$ cat src/rtl/fft_pkg.sv
// Shared FFT definitions: twiddle scale, sequencer states and
// the N / LOG2N consistency check.
package fft_pkg;

  localparam int TW_ONE = 4096;

  typedef enum logic [1:0] {
    IDLE = 2'd0,
    RUN  = 2'd1,
    DONE = 2'd2
  } tw_state_e;

  function automatic bit log2n_ok(input int n, input int l);
    return (l >= 3) && (l <= 12) && (n == (1 << l));
  endfunction

endpackage

$ cat src/rtl/twiddle_rom.sv
// Twiddle ROM: W_N^k for k = 0..N/2-1, Q1.12, built at elaboration.
// Registered read with enable, one cycle latency.
module twiddle_rom
  import fft_pkg::*;
#(
  parameter int word_length_tw = 14,
  parameter int N              = 256
) (
  input  logic                      clk,
  input  logic                      rst_n,
  input  logic                      en,
  input  logic [$clog2(N)-2:0]      addr,
  output logic [word_length_tw-1:0] cos_data,
  output logic [word_length_tw-1:0] sin_data
);

  localparam int  D  = N / 2;
  localparam real PI = 3.14159265358979323846;

  logic [word_length_tw-1:0] cos_tab [D];
  logic [word_length_tw-1:0] sin_tab [D];
  logic [word_length_tw-1:0] cos_q;
  logic [word_length_tw-1:0] sin_q;

  for (genvar i = 0; i < D; i++) begin : g_tab
    localparam real ANG = 2.0 * PI * real'(i) / real'(N);
    localparam real CR  = real'(TW_ONE) * $cos(ANG);
    localparam real SR  = -real'(TW_ONE) * $sin(ANG);
    localparam real CF  = (CR >= 0.0) ? $floor(CR + 0.5)
                                      : -$floor(0.5 - CR);
    localparam real SF  = (SR >= 0.0) ? $floor(SR + 0.5)
                                      : -$floor(0.5 - SR);
    localparam int  CQ  = $rtoi(CF);
    localparam int  SQ  = $rtoi(SF);
    localparam int  CS  = (CQ > TW_ONE)  ? TW_ONE  :
                          (CQ < -TW_ONE) ? -TW_ONE : CQ;
    localparam int  SS  = (SQ > TW_ONE)  ? TW_ONE  :
                          (SQ < -TW_ONE) ? -TW_ONE : SQ;
    assign cos_tab[i] = word_length_tw'(CS);
    assign sin_tab[i] = word_length_tw'(SS);
  end

  // Read port; holds its word whenever en is low
  always_ff @(posedge clk or negedge rst_n) begin
    if (!rst_n) begin
      cos_q <= '0;
      sin_q <= '0;
    end else if (en) begin
      cos_q <= cos_tab[addr];
      sin_q <= sin_tab[addr];
    end
  end

  assign cos_data = cos_q;
  assign sin_data = sin_q;

endmodule

$ cat src/rtl/twiddle_sequencer.sv
// Twiddle sequencer: walks butterflies and stages of a radix-2 DIF
// frame and streams W_N^k over a stallable valid/ready port.
module twiddle_sequencer
  import fft_pkg::*;
#(
  parameter int word_length_tw = 14,
  parameter int N              = 256,
  parameter int LOG2N          = 8
) (
  input  logic                       clk,
  input  logic                       rst_n,
  input  logic                       start,
  input  logic                       abort,
  input  logic                       tw_ready,
  output logic                       tw_valid,
  output logic [word_length_tw-1:0]  cos_data,
  output logic [word_length_tw-1:0]  sin_data,
  output logic [LOG2N-2:0]           tw_idx,
  output logic [$clog2(LOG2N)-1:0]   stage,
  output logic                       last_in_stage,
  output logic                       last_in_frame,
  output logic                       busy,
  output logic                       frame_done
);

  localparam int BW = LOG2N - 1;
  localparam int SW = $clog2(LOG2N);
  localparam logic [BW-1:0] B_LAST = '1;
  localparam logic [SW-1:0] S_LAST = SW'(LOG2N - 1);

  if (!log2n_ok(N, LOG2N)) begin : g_bad_log2n
    $error("twiddle_sequencer: LOG2N must equal log2(N), N in 8..4096");
  end

  tw_state_e state_q, state_d;

  logic [BW-1:0] ib_q, ib_d;
  logic [SW-1:0] is_q, is_d;
  logic          idone_q, idone_d;
  logic [BW-1:0] ob_q, ob_d;
  logic [SW-1:0] os_q, os_d;

  logic                      r_vld_q;
  logic [BW-1:0]             r_k_q;
  logic                      o_vld_q;
  logic [BW-1:0]             o_k_q;
  logic [word_length_tw-1:0] o_cos_q;
  logic [word_length_tw-1:0] o_sin_q;

  logic [word_length_tw-1:0] rom_cos;
  logic [word_length_tw-1:0] rom_sin;
  logic [BW-1:0]             k_a;
  logic                      a_vld;
  logic                      adv;
  logic                      issue;
  logic                      xfer;
  logic                      last_xfer;
  logic                      flush;

  // Pipe only moves when the output slot is free or being taken
  assign adv   = !(o_vld_q && !tw_ready);
  assign a_vld = (state_q == RUN) && !idone_q;
  assign issue = adv && a_vld;
  assign xfer  = o_vld_q && tw_ready;
  assign flush = abort || (state_q != RUN);

  assign last_xfer = xfer && (ob_q == B_LAST) && (os_q == S_LAST);

  // k = (b mod (N >> (s+1))) << s, the modulus being a power of two
  assign k_a = BW'((ib_q & (B_LAST >> is_q)) << is_q);

  twiddle_rom #(
    .word_length_tw (word_length_tw),
    .N              (N)
  ) u_rom (
    .clk      (clk),
    .rst_n    (rst_n),
    .en       (issue),
    .addr     (k_a),
    .cos_data (rom_cos),
    .sin_data (rom_sin)
  );

  // FSM state register
  always_ff @(posedge clk or negedge rst_n) begin
    if (!rst_n) state_q <= IDLE;
    else        state_q <= state_d;
  end

  // FSM next state; abort overrides everything
  always_comb begin
    state_d = state_q;
    unique case (state_q)
      IDLE:    if (start) state_d = RUN;
      RUN:     if (last_xfer) state_d = DONE;
      DONE:    state_d = IDLE;
      default: state_d = IDLE;
    endcase
    if (abort) state_d = IDLE;
  end

  // FSM outputs
  always_comb begin
    busy       = (state_q != IDLE);
    frame_done = (state_q == DONE);
  end

  // Issue-side butterfly/stage counters feeding the ROM address
  always_comb begin
    ib_d    = ib_q;
    is_d    = is_q;
    idone_d = idone_q;
    if (flush) begin
      ib_d    = '0;
      is_d    = '0;
      idone_d = 1'b0;
    end else if (issue) begin
      ib_d = ib_q + 1'b1;
      if (ib_q == B_LAST) begin
        if (is_q == S_LAST) begin
          is_d    = '0;
          idone_d = 1'b1;
        end else begin
          is_d = is_q + 1'b1;
        end
      end
    end
  end

  // Output-side counters advance on each accepted twiddle
  always_comb begin
    ob_d = ob_q;
    os_d = os_q;
    if (flush) begin
      ob_d = '0;
      os_d = '0;
    end else if (xfer) begin
      ob_d = ob_q + 1'b1;
      if (ob_q == B_LAST) begin
        os_d = (os_q == S_LAST) ? '0 : os_q + 1'b1;
      end
    end
  end

  // Counter registers
  always_ff @(posedge clk or negedge rst_n) begin
    if (!rst_n) begin
      ib_q    <= '0;
      is_q    <= '0;
      idone_q <= 1'b0;
      ob_q    <= '0;
      os_q    <= '0;
    end else begin
      ib_q    <= ib_d;
      is_q    <= is_d;
      idone_q <= idone_d;
      ob_q    <= ob_d;
      os_q    <= os_d;
    end
  end

  // ROM-stage tag and output register; frozen while stalled
  always_ff @(posedge clk or negedge rst_n) begin
    if (!rst_n) begin
      r_vld_q <= 1'b0;
      r_k_q   <= '0;
      o_vld_q <= 1'b0;
      o_k_q   <= '0;
      o_cos_q <= '0;
      o_sin_q <= '0;
    end else if (flush) begin
      r_vld_q <= 1'b0;
      r_k_q   <= '0;
      o_vld_q <= 1'b0;
      o_k_q   <= '0;
      o_cos_q <= '0;
      o_sin_q <= '0;
    end else if (adv) begin
      r_vld_q <= a_vld;
      r_k_q   <= k_a;
      o_vld_q <= r_vld_q;
      o_k_q   <= r_k_q;
      o_cos_q <= rom_cos;
      o_sin_q <= rom_sin;
    end
  end

  assign tw_valid      = o_vld_q;
  assign cos_data      = o_cos_q;
  assign sin_data      = o_sin_q;
  assign tw_idx        = o_k_q;
  assign stage         = os_q;
  assign last_in_stage = o_vld_q && (ob_q == B_LAST);
  assign last_in_frame = last_in_stage && (os_q == S_LAST);

endmodule

$ cat config.mk
export PLATFORM = asap7
export DESIGN_NAME = twiddle_sequencer
export DESIGN_NICKNAME = d
export VERILOG_FILES = /design/src/rtl/fft_pkg.sv /design/src/rtl/twiddle_rom.sv /design/src/rtl/twiddle_sequencer.sv
export SDC_FILE = /design/constraint.sdc
export NUM_CORES = 1
export LEC_CHECK = 0
export BUFFER_PORTS_ARGS = -buffer_cell BUFx4_ASAP7_75t_R
export CAP_MARGIN = 20
export CELL_PAD_IN_SITES_DETAIL_PLACEMENT = 2
export CELL_PAD_IN_SITES_GLOBAL_PLACEMENT = 2
export CORE_ASPECT_RATIO = 0.6
export CORE_MARGIN = 1
export CORE_UTILIZATION = 44
export CORNER = TC
export CTS_CLUSTER_DIAMETER = 20
export DETAILED_ROUTE_END_ITERATION = 7
export PLACE_DENSITY_LB_ADDON = 0.2
export SKIP_LAST_GASP = 1
export SLEW_MARGIN = 20
export SYNTH_ARGS = -nofsm -noshare
export SYNTH_HDL_FRONTEND = slang
export SYNTH_HIERARCHICAL = 1
export SYNTH_MINIMUM_KEEP_SIZE = 0
export SYNTH_SLANG_ARGS = --single-unit
export TNS_END_PERCENT = 1
$ cat constraint.sdc
# times in ps, capacitances in fF
create_clock -name clk -period 1000 [get_ports clk]
set_clock_uncertainty 20 [all_clocks]
set_input_delay 200 -clock clk [delete_from_list [all_inputs] [get_ports clk]]
set_output_delay 200 -clock clk [all_outputs]
set_load 10 [all_outputs]
==> results of run 1 <==
-- power groups by stage --
stage / Clock [mW] / Combinational, mW / Sequential (mW)
after floorplan: 0 / 0.0383 / 0.0793
after global placement: 0 / 0.0460 / 0.0799
after detailed placement: 0 / 0.0464 / 0.0799
after CTS: 0.0718 / 0.0465 / 0.0776
after global routing: 0.0753 / 0.0489 / 0.0779
final: 0.0711 / 0.0467 / 0.0776
-- final timing paths --
path | slack, ps | endpoint | cells after the start
min in group asynchronous | 121 | stage[2] | 1
min | 38 | tw_valid | 1
max in group asynchronous | 684 | r_k_q[1] | 2
max | 345 | u_rom/cos_data[2] | 11
min reg2reg | 38 | tw_valid | 1
max reg2reg | 345 | u_rom/cos_data[2] | 11
-- metal layers --
metal / GRT usage / routed length (um)
M7: 0 / 0
M6: 0 / 0
M5: 0.0114 / 35
M4: 0.0362 / 384
M3: 0.210 / 1430
M2: 0.329 / 1450
-- sequential cells by signal (all words and copies together) (netlist names), 7 cells and up --
name            count
cos_data           14
ib_q                7
ob_q                7
r_k_q               7
sin_data           14
tw_idx              7
u_rom/cos_data     14
u_rom/sin_data     13
-- cell usage in the layout (no fill, tap or decap), types with 6 or more instances in the layout --
cell type      n
TIEHIx1       94
AND4x1        10
AO22x1         6
NAND2x1       65
AO21x1       104
OAI21x1       20
OA211x2       35
OR4x1          7
BUFx4         56
AO221x1       35
AND3x1        35
INVx1         92
OR3x1         27
AND2x2       112
OR2x2         18
AOI211x1       8
OA21x2        43
AOI21x1       16
AO32x1        20
NOR2x1        26
DFFASRHQNx1   94
BUFx3          9
-- through the flow --
| stage | instances | power (mW) | hold WS [ps] |
|---|---|---|---|
| after floorplan | 1012 | 0.118 | 36.2 |
| after global placement | 1069 | 0.126 | 37.4 |
| after detailed placement | 1069 | 0.126 | 40.1 |
| after CTS | 1085 | 0.196 | 39.2 |
| after global routing | 1087 | 0.202 | 39.4 |
| final | 1087 | 0.195 | 38.1 |
-- cells by family (layout without fill, tap and decap cells) --
group | Yosys count | in the layout | synth area share
AOI/OAI and AO/OA | 316 | 316 | 0.319
and+or+nand+nor | 308 | 308 | 0.241
buffers and inverters | 185 | 170 | 0.107
DFF | 94 | 94 | 0.311
xor gates and xnor gates | 14 | 14 | 0.0201
other | 2 | 94 | 0.000765
adders and majority gates | 1 | 1 | 0.00115
-- area by class of cell --
cell class                      instances  area [sq um]  area share
Clock inverter                          3         0.481     0.00397
Sequential cell                        94          35.6       0.294
Inverter                               96          4.26      0.0351
Clock buffer                           13          1.65      0.0136
Tie cell                               94          4.11      0.0339
Multi-Input combinational cell        639          66.5       0.549
Timing Repair Buffer                   58          5.88      0.0485
Tap cell                               90          2.62      0.0217
==> impl_metrics.yaml, run 1 <==
clock_tree:
  cts_resized: 0
  cts_made_buffers: 9
  cts_root_buffer: "BUFx4"
  clk_pin_slew_ps: 29
  clkLatencyLatePin_ps: 67
  clk_path_buf_depth: 2
  cts_tree: "done"
  h-tree-depth: 3
  cts_num_sinks: 94
  cts_hold_buf: 0
  cts_setup_buffers: 0
global_route:
  grt_max_degree: 57
  grt_use_total: 0.120
  grt-ovfl-total: 0
  grt_pass1_vias: 8239
  grt_pass1_wl_um: 4980
yosys:
  yosys.area.top_type: "DFFASRHQNx1"
  synth_ff_type: "DFFASRHQNx1"
  synth.distinct_cells: 47
  synthCells: 920
  yosysMostFrequentCell: "AND2x2"
  ys_ff_latch: 94
  synth_area_leaders: "DFFASRHQNx1 31%, AND2x2 8.6%, AO21x1 8.0%, NAND2x1 5.0%, AO221x1 4.6%"
  avgSynthCellArea_sq_um: 0.124
  async_flop_share: 1.00
  yosysSeqAreaShare: 0.311
  yosys-top-cells-count: "112 x AND2x2, 105 x AO21x1, 94 x DFFASRHQNx1"
  netlist_area_sq_um: 114
  ys_warn_count: 33
  synth_top_area_share: 0.311
layout:
  layout-drive-gt1-share: 0.324
  area_growth_pct: 5.89
  post-route-util: 0.480
  fin_nets: 997
  antenna_cells: 0
  final_cell_area_sq_um: 121
  num-fill-cells: 1717
worst_setup_path:
  crit_buf_inv: 2
  crit_family: "compound AO/OA/AOI/OAI gates"
  cp_max_fo: 56
  crit_path_end_kind: "flip-flop"
  cp.required_ps: 1042
  critical-path-max-stage-delay_ps: 117
  start_kind: "flip-flop"
  cp_slowest_cell: "DFFASRHQNx1"
  critPathLaunch: "is_q[0]"
  path_cells: "NAND2x1 > OA21x2 > AND2x2 > OA21x2 > BUFx3 > INVx2 > NAND2x1 > AOI211x1 > AO221x1 > AO221x1 > AO221x1"
  worstReg2RegStart: "is_q[0]"
  worstPathArrival_ps: 697
  cp_common_cell: "AO221x1"
  crit_type: "flip-flop to flip-flop"
drt:
  num_vias: 9328
  drt_iter0_drc: 326
  via_per_inst: 8.58
  drc: 0
  routed_wl_um: 3300
  drt_first_pass_iters: 4
  ant_nets: 0
  avgRoutedWirePerCell_um: 3.04
floorplan:
  start_util: 0.453
  rows: 45
  die_x_um: 22.8
  coreArea_sq_um: 253
  die_area_sq_um: 331
  die_y_um: 14.5
  io_pins: 48
pwr:
  p_leak_nw: 113
  intPower_mw: 0.124
  power_density_nw_per_um2: 1610
  switching_share: 0.363
  power_frac_clock: 0.364
  p_comb_frac: 0.239
  ir_worst_vdd_mv: 0.753
  seqPwrFrac: 0.397
  p_switching_mw: 0.0709
place:
  pre_cts_slack_ps: 336
  place_area_sq_um: 119
  dp.final_hpwl_um: 2350
  gp_congestion: 0.585
  port_buffers: 47
sta:
  max_slew_margin: 0.286
  period_share: 0.655
  totalNegativeSetupSlack_ps: 0
  finalSetupViolations: 0
  finalHoldViolCount: 0
  slew_violations: 0
  period_minus_slack_ps: 655
  tightest_slew_ps: 229
  fmax_mhz: 1530
  rsz0062_at_grt: "no"
  finalWorstSetupSlack_ps: 345
min_path:
  hp-start: "r_vld_q"
  hold_class: "flip-flop to flip-flop"
job:
  drv_cap: 0
status:
  outcome: "finished, final reports clean"
No activity file was read; power rests on OpenSTA's default activity.
==> inputs of run 2 (changes only) <==
--- a/config.mk
+++ b/config.mk
@@ -11,7 +11,7 @@
 export CELL_PAD_IN_SITES_GLOBAL_PLACEMENT = 2
 export CORE_ASPECT_RATIO = 0.6
 export CORE_MARGIN = 1
-export CORE_UTILIZATION = 44
+export CORE_UTILIZATION = 37
 export CORNER = TC
 export CTS_CLUSTER_DIAMETER = 20
 export DETAILED_ROUTE_END_ITERATION = 7
==> constraint.sdc (replaced) <==
# times in ps, capacitances in fF
create_clock -name clk -period 530 [get_ports clk]
set_clock_uncertainty 20 [all_clocks]
set_input_delay 106 -clock clk [delete_from_list [all_inputs] [get_ports clk]]
set_output_delay 106 -clock clk [all_outputs]
set_load 10 [all_outputs]
==> run 2 against run 1 <==
  * Routed wire length up 2.3%
  * Core utilization down 7.3 points
  * Register-to-register slack worse by 330 ps
  * Flip-flop and latch count unchanged
  * Global-route usage down 1.4 points
  * Combinational power up 89%
  * Clock power up 120%
  * Sequential share of layout area down 0.75 points
  * Non-clock buffer count up 25
  * Clock-buffer cell count down 1
  * First-iteration DRC count down 25%
  * Largest cell class unchanged
  * Highest routed layer unchanged
==> impl_metrics.yaml, run 2 (same netlist as run 1, synthesis figures left out) <==
place:
  gp_congestion: 0.630
  port_buffers: 47
  dp.final_hpwl_um: 2470
  dpl.cell_count: 1102
drt:
  m3_length_um: 1450
  num_vias: 9332
  ant_nets: 0
  avgRoutedWirePerCell_um: 3.01
  drt_first_pass_iters: 4
  wl_m4_um: 320
  drt_iter0_drc: 243
  via_per_inst: 8.32
  drt-m2-wl_um: 1570
  drc: 0
  routed_wl_um: 3380
  highest_layer: "M5"
clock_tree:
  cts_root_buffer: "BUFx8"
  clkLatencyLatePin_ps: 57
  clk_pin_slew_ps: 19
  cts_hold_buf: 0
  cts_tree: "done"
  cts_made_buffers: 9
  clk_path_buf_depth: 2
  cts_num_sinks: 94
  h-tree-depth: 3
global_route:
  grt-ovfl-total: 0
  grt_use_total: 0.105
  grt_pass1_vias: 8336
  grt_max_degree: 74
  grt_pass1_wl_um: 5050
layout:
  final_cell_count_no_fill: 1122
  num-fill-cells: 1907
  area_growth_pct: 8.67
  layout-drive-gt1-share: 0.341
  fin_nets: 1022
  layout_common_cells: "112 x AND2x2, 104 x AO21x1, 94 x DFFASRHQNx1, 94 x TIEHIx1, 92 x INVx1"
  antenna_cells: 0
  final_common_cell: "AND2x2"
sta:
  rsz0062_at_grt: "no"
  tightest_slew_ps: 258
  finalHoldViolCount: 0
  totalNegativeSetupSlack_ps: 0
  period_share: 0.968
  fmax_mhz: 1950
  slew_violations: 0
  max_slew_margin: 0.194
  finalSetupViolations: 0
  period_minus_slack_ps: 513
worst_setup_path:
  r2r_slack_ps: 17
  worstReg2RegStart: "is_q[0]"
  cp_slowest_cell: "DFFASRHQNx1"
  critical-path-max-stage-delay_ps: 85
  cp_max_fo: 26
  crit_family: "compound AO/OA/AOI/OAI gates"
  start_kind: "flip-flop"
  cp.required_ps: 560
  path_cells: "INVx1 > AND3x1 > AO21x1 > AND2x2 > BUFx6f > BUFx6f > NOR2x1 > AO32x1 > AO21x1 > AO221x1 > AO221x1"
  r2r_cells: 11
  r2r-end: "u_rom/cos_data[2]"
  crit_path_end_kind: "flip-flop"
  worstPathArrival_ps: 543
  crit_type: "flip-flop to flip-flop"
  crit_buf_inv: 3
min_path:
  hold_class: "flip-flop to flip-flop"
  hold_end: "tw_valid"
  min_path_cells: 1
  hp-start: "r_vld_q"
pwr:
  power_mw: 0.388
  power_density_nw_per_um2: 3120
  ir_worst_vdd_mv: 1.51
  p_leak_nw: 120
status:
  outcome: "finished, final reports clean"
floorplan:
  io_pins: 48
  die_y_um: 15.6
  die_x_um: 24.7
  coreArea_sq_um: 305
  die_area_sq_um: 386
  start_util: 0.375
  rows: 50
job:
  drv_cap: 0
## run 2: how the worst max path moves through the flow
stage	from	end	depth (start not counted)
after floorplan	is_q[0]	u_rom/cos_data[7]	12
after global placement	is_q[0]	u_rom/cos_data[7]	10
after detailed placement	is_q[0]	u_rom/cos_data[7]	10
after CTS	is_q[0]	u_rom/cos_data[2]	11
after global routing	is_q[0]	u_rom/cos_data[2]	11
final	is_q[0]	u_rom/cos_data[2]	11
## run 2: report_power, final
group	internal [mW]	switching [mW]
registers	0.141	0.00594
clock network	0.0761	0.0768
logic	0.0347	0.0536
## run 2: layer usage
metal,track usage,up-vias
M2,0.289,5442
M1,-,3294
M6,0,0
M5,0.0113,0
M7,0,-
M4,0.0341,49
M3,0.183,547
## run 2: area by class of cell
cell class	instances	area (sq um)	area share
clock buffers	12	2.00	0.0161
clock inverters	4	0.365	0.00293
inverters	96	4.26	0.0342
multi-input cells	639	66.5	0.535
flip-flops and latches	94	35.6	0.287
well taps	100	2.92	0.0235
tie cells	94	4.11	0.0331
repair buffers	83	8.53	0.0686
## run 2: what timing repair did
item / 4_1_cts / 5_1_grt
setup buffers: 0 / 2
setup endpoints to repair: 0 / 7
gates resized for setup: 0 / 0
## run 2: through the flow
stage	cell area, sq um	hold WS, ps	worst slack [ps]	utilization
floorplan	118	36.2	93.1	-
global placement	121	37.5	27.7	0.398
detailed placement	121	38.8	18.1	0.398
CTS	124	38.4	16.8	0.405
global route	124	40.4	6.97	0.407
finish	124	37.6	16.8	0.407
## run 2: worst reg2reg max path, stage delays in order (launching register included)
cell and delay [ps]:
DFFASRHQNx1 85, INVx1 34, AND3x1 31, AO21x1 22, AND2x2 48, BUFx6f 38
BUFx6f 39, NOR2x1 50, AO32x1 53, AO21x1 23, AO221x1 34, AO221x1 31
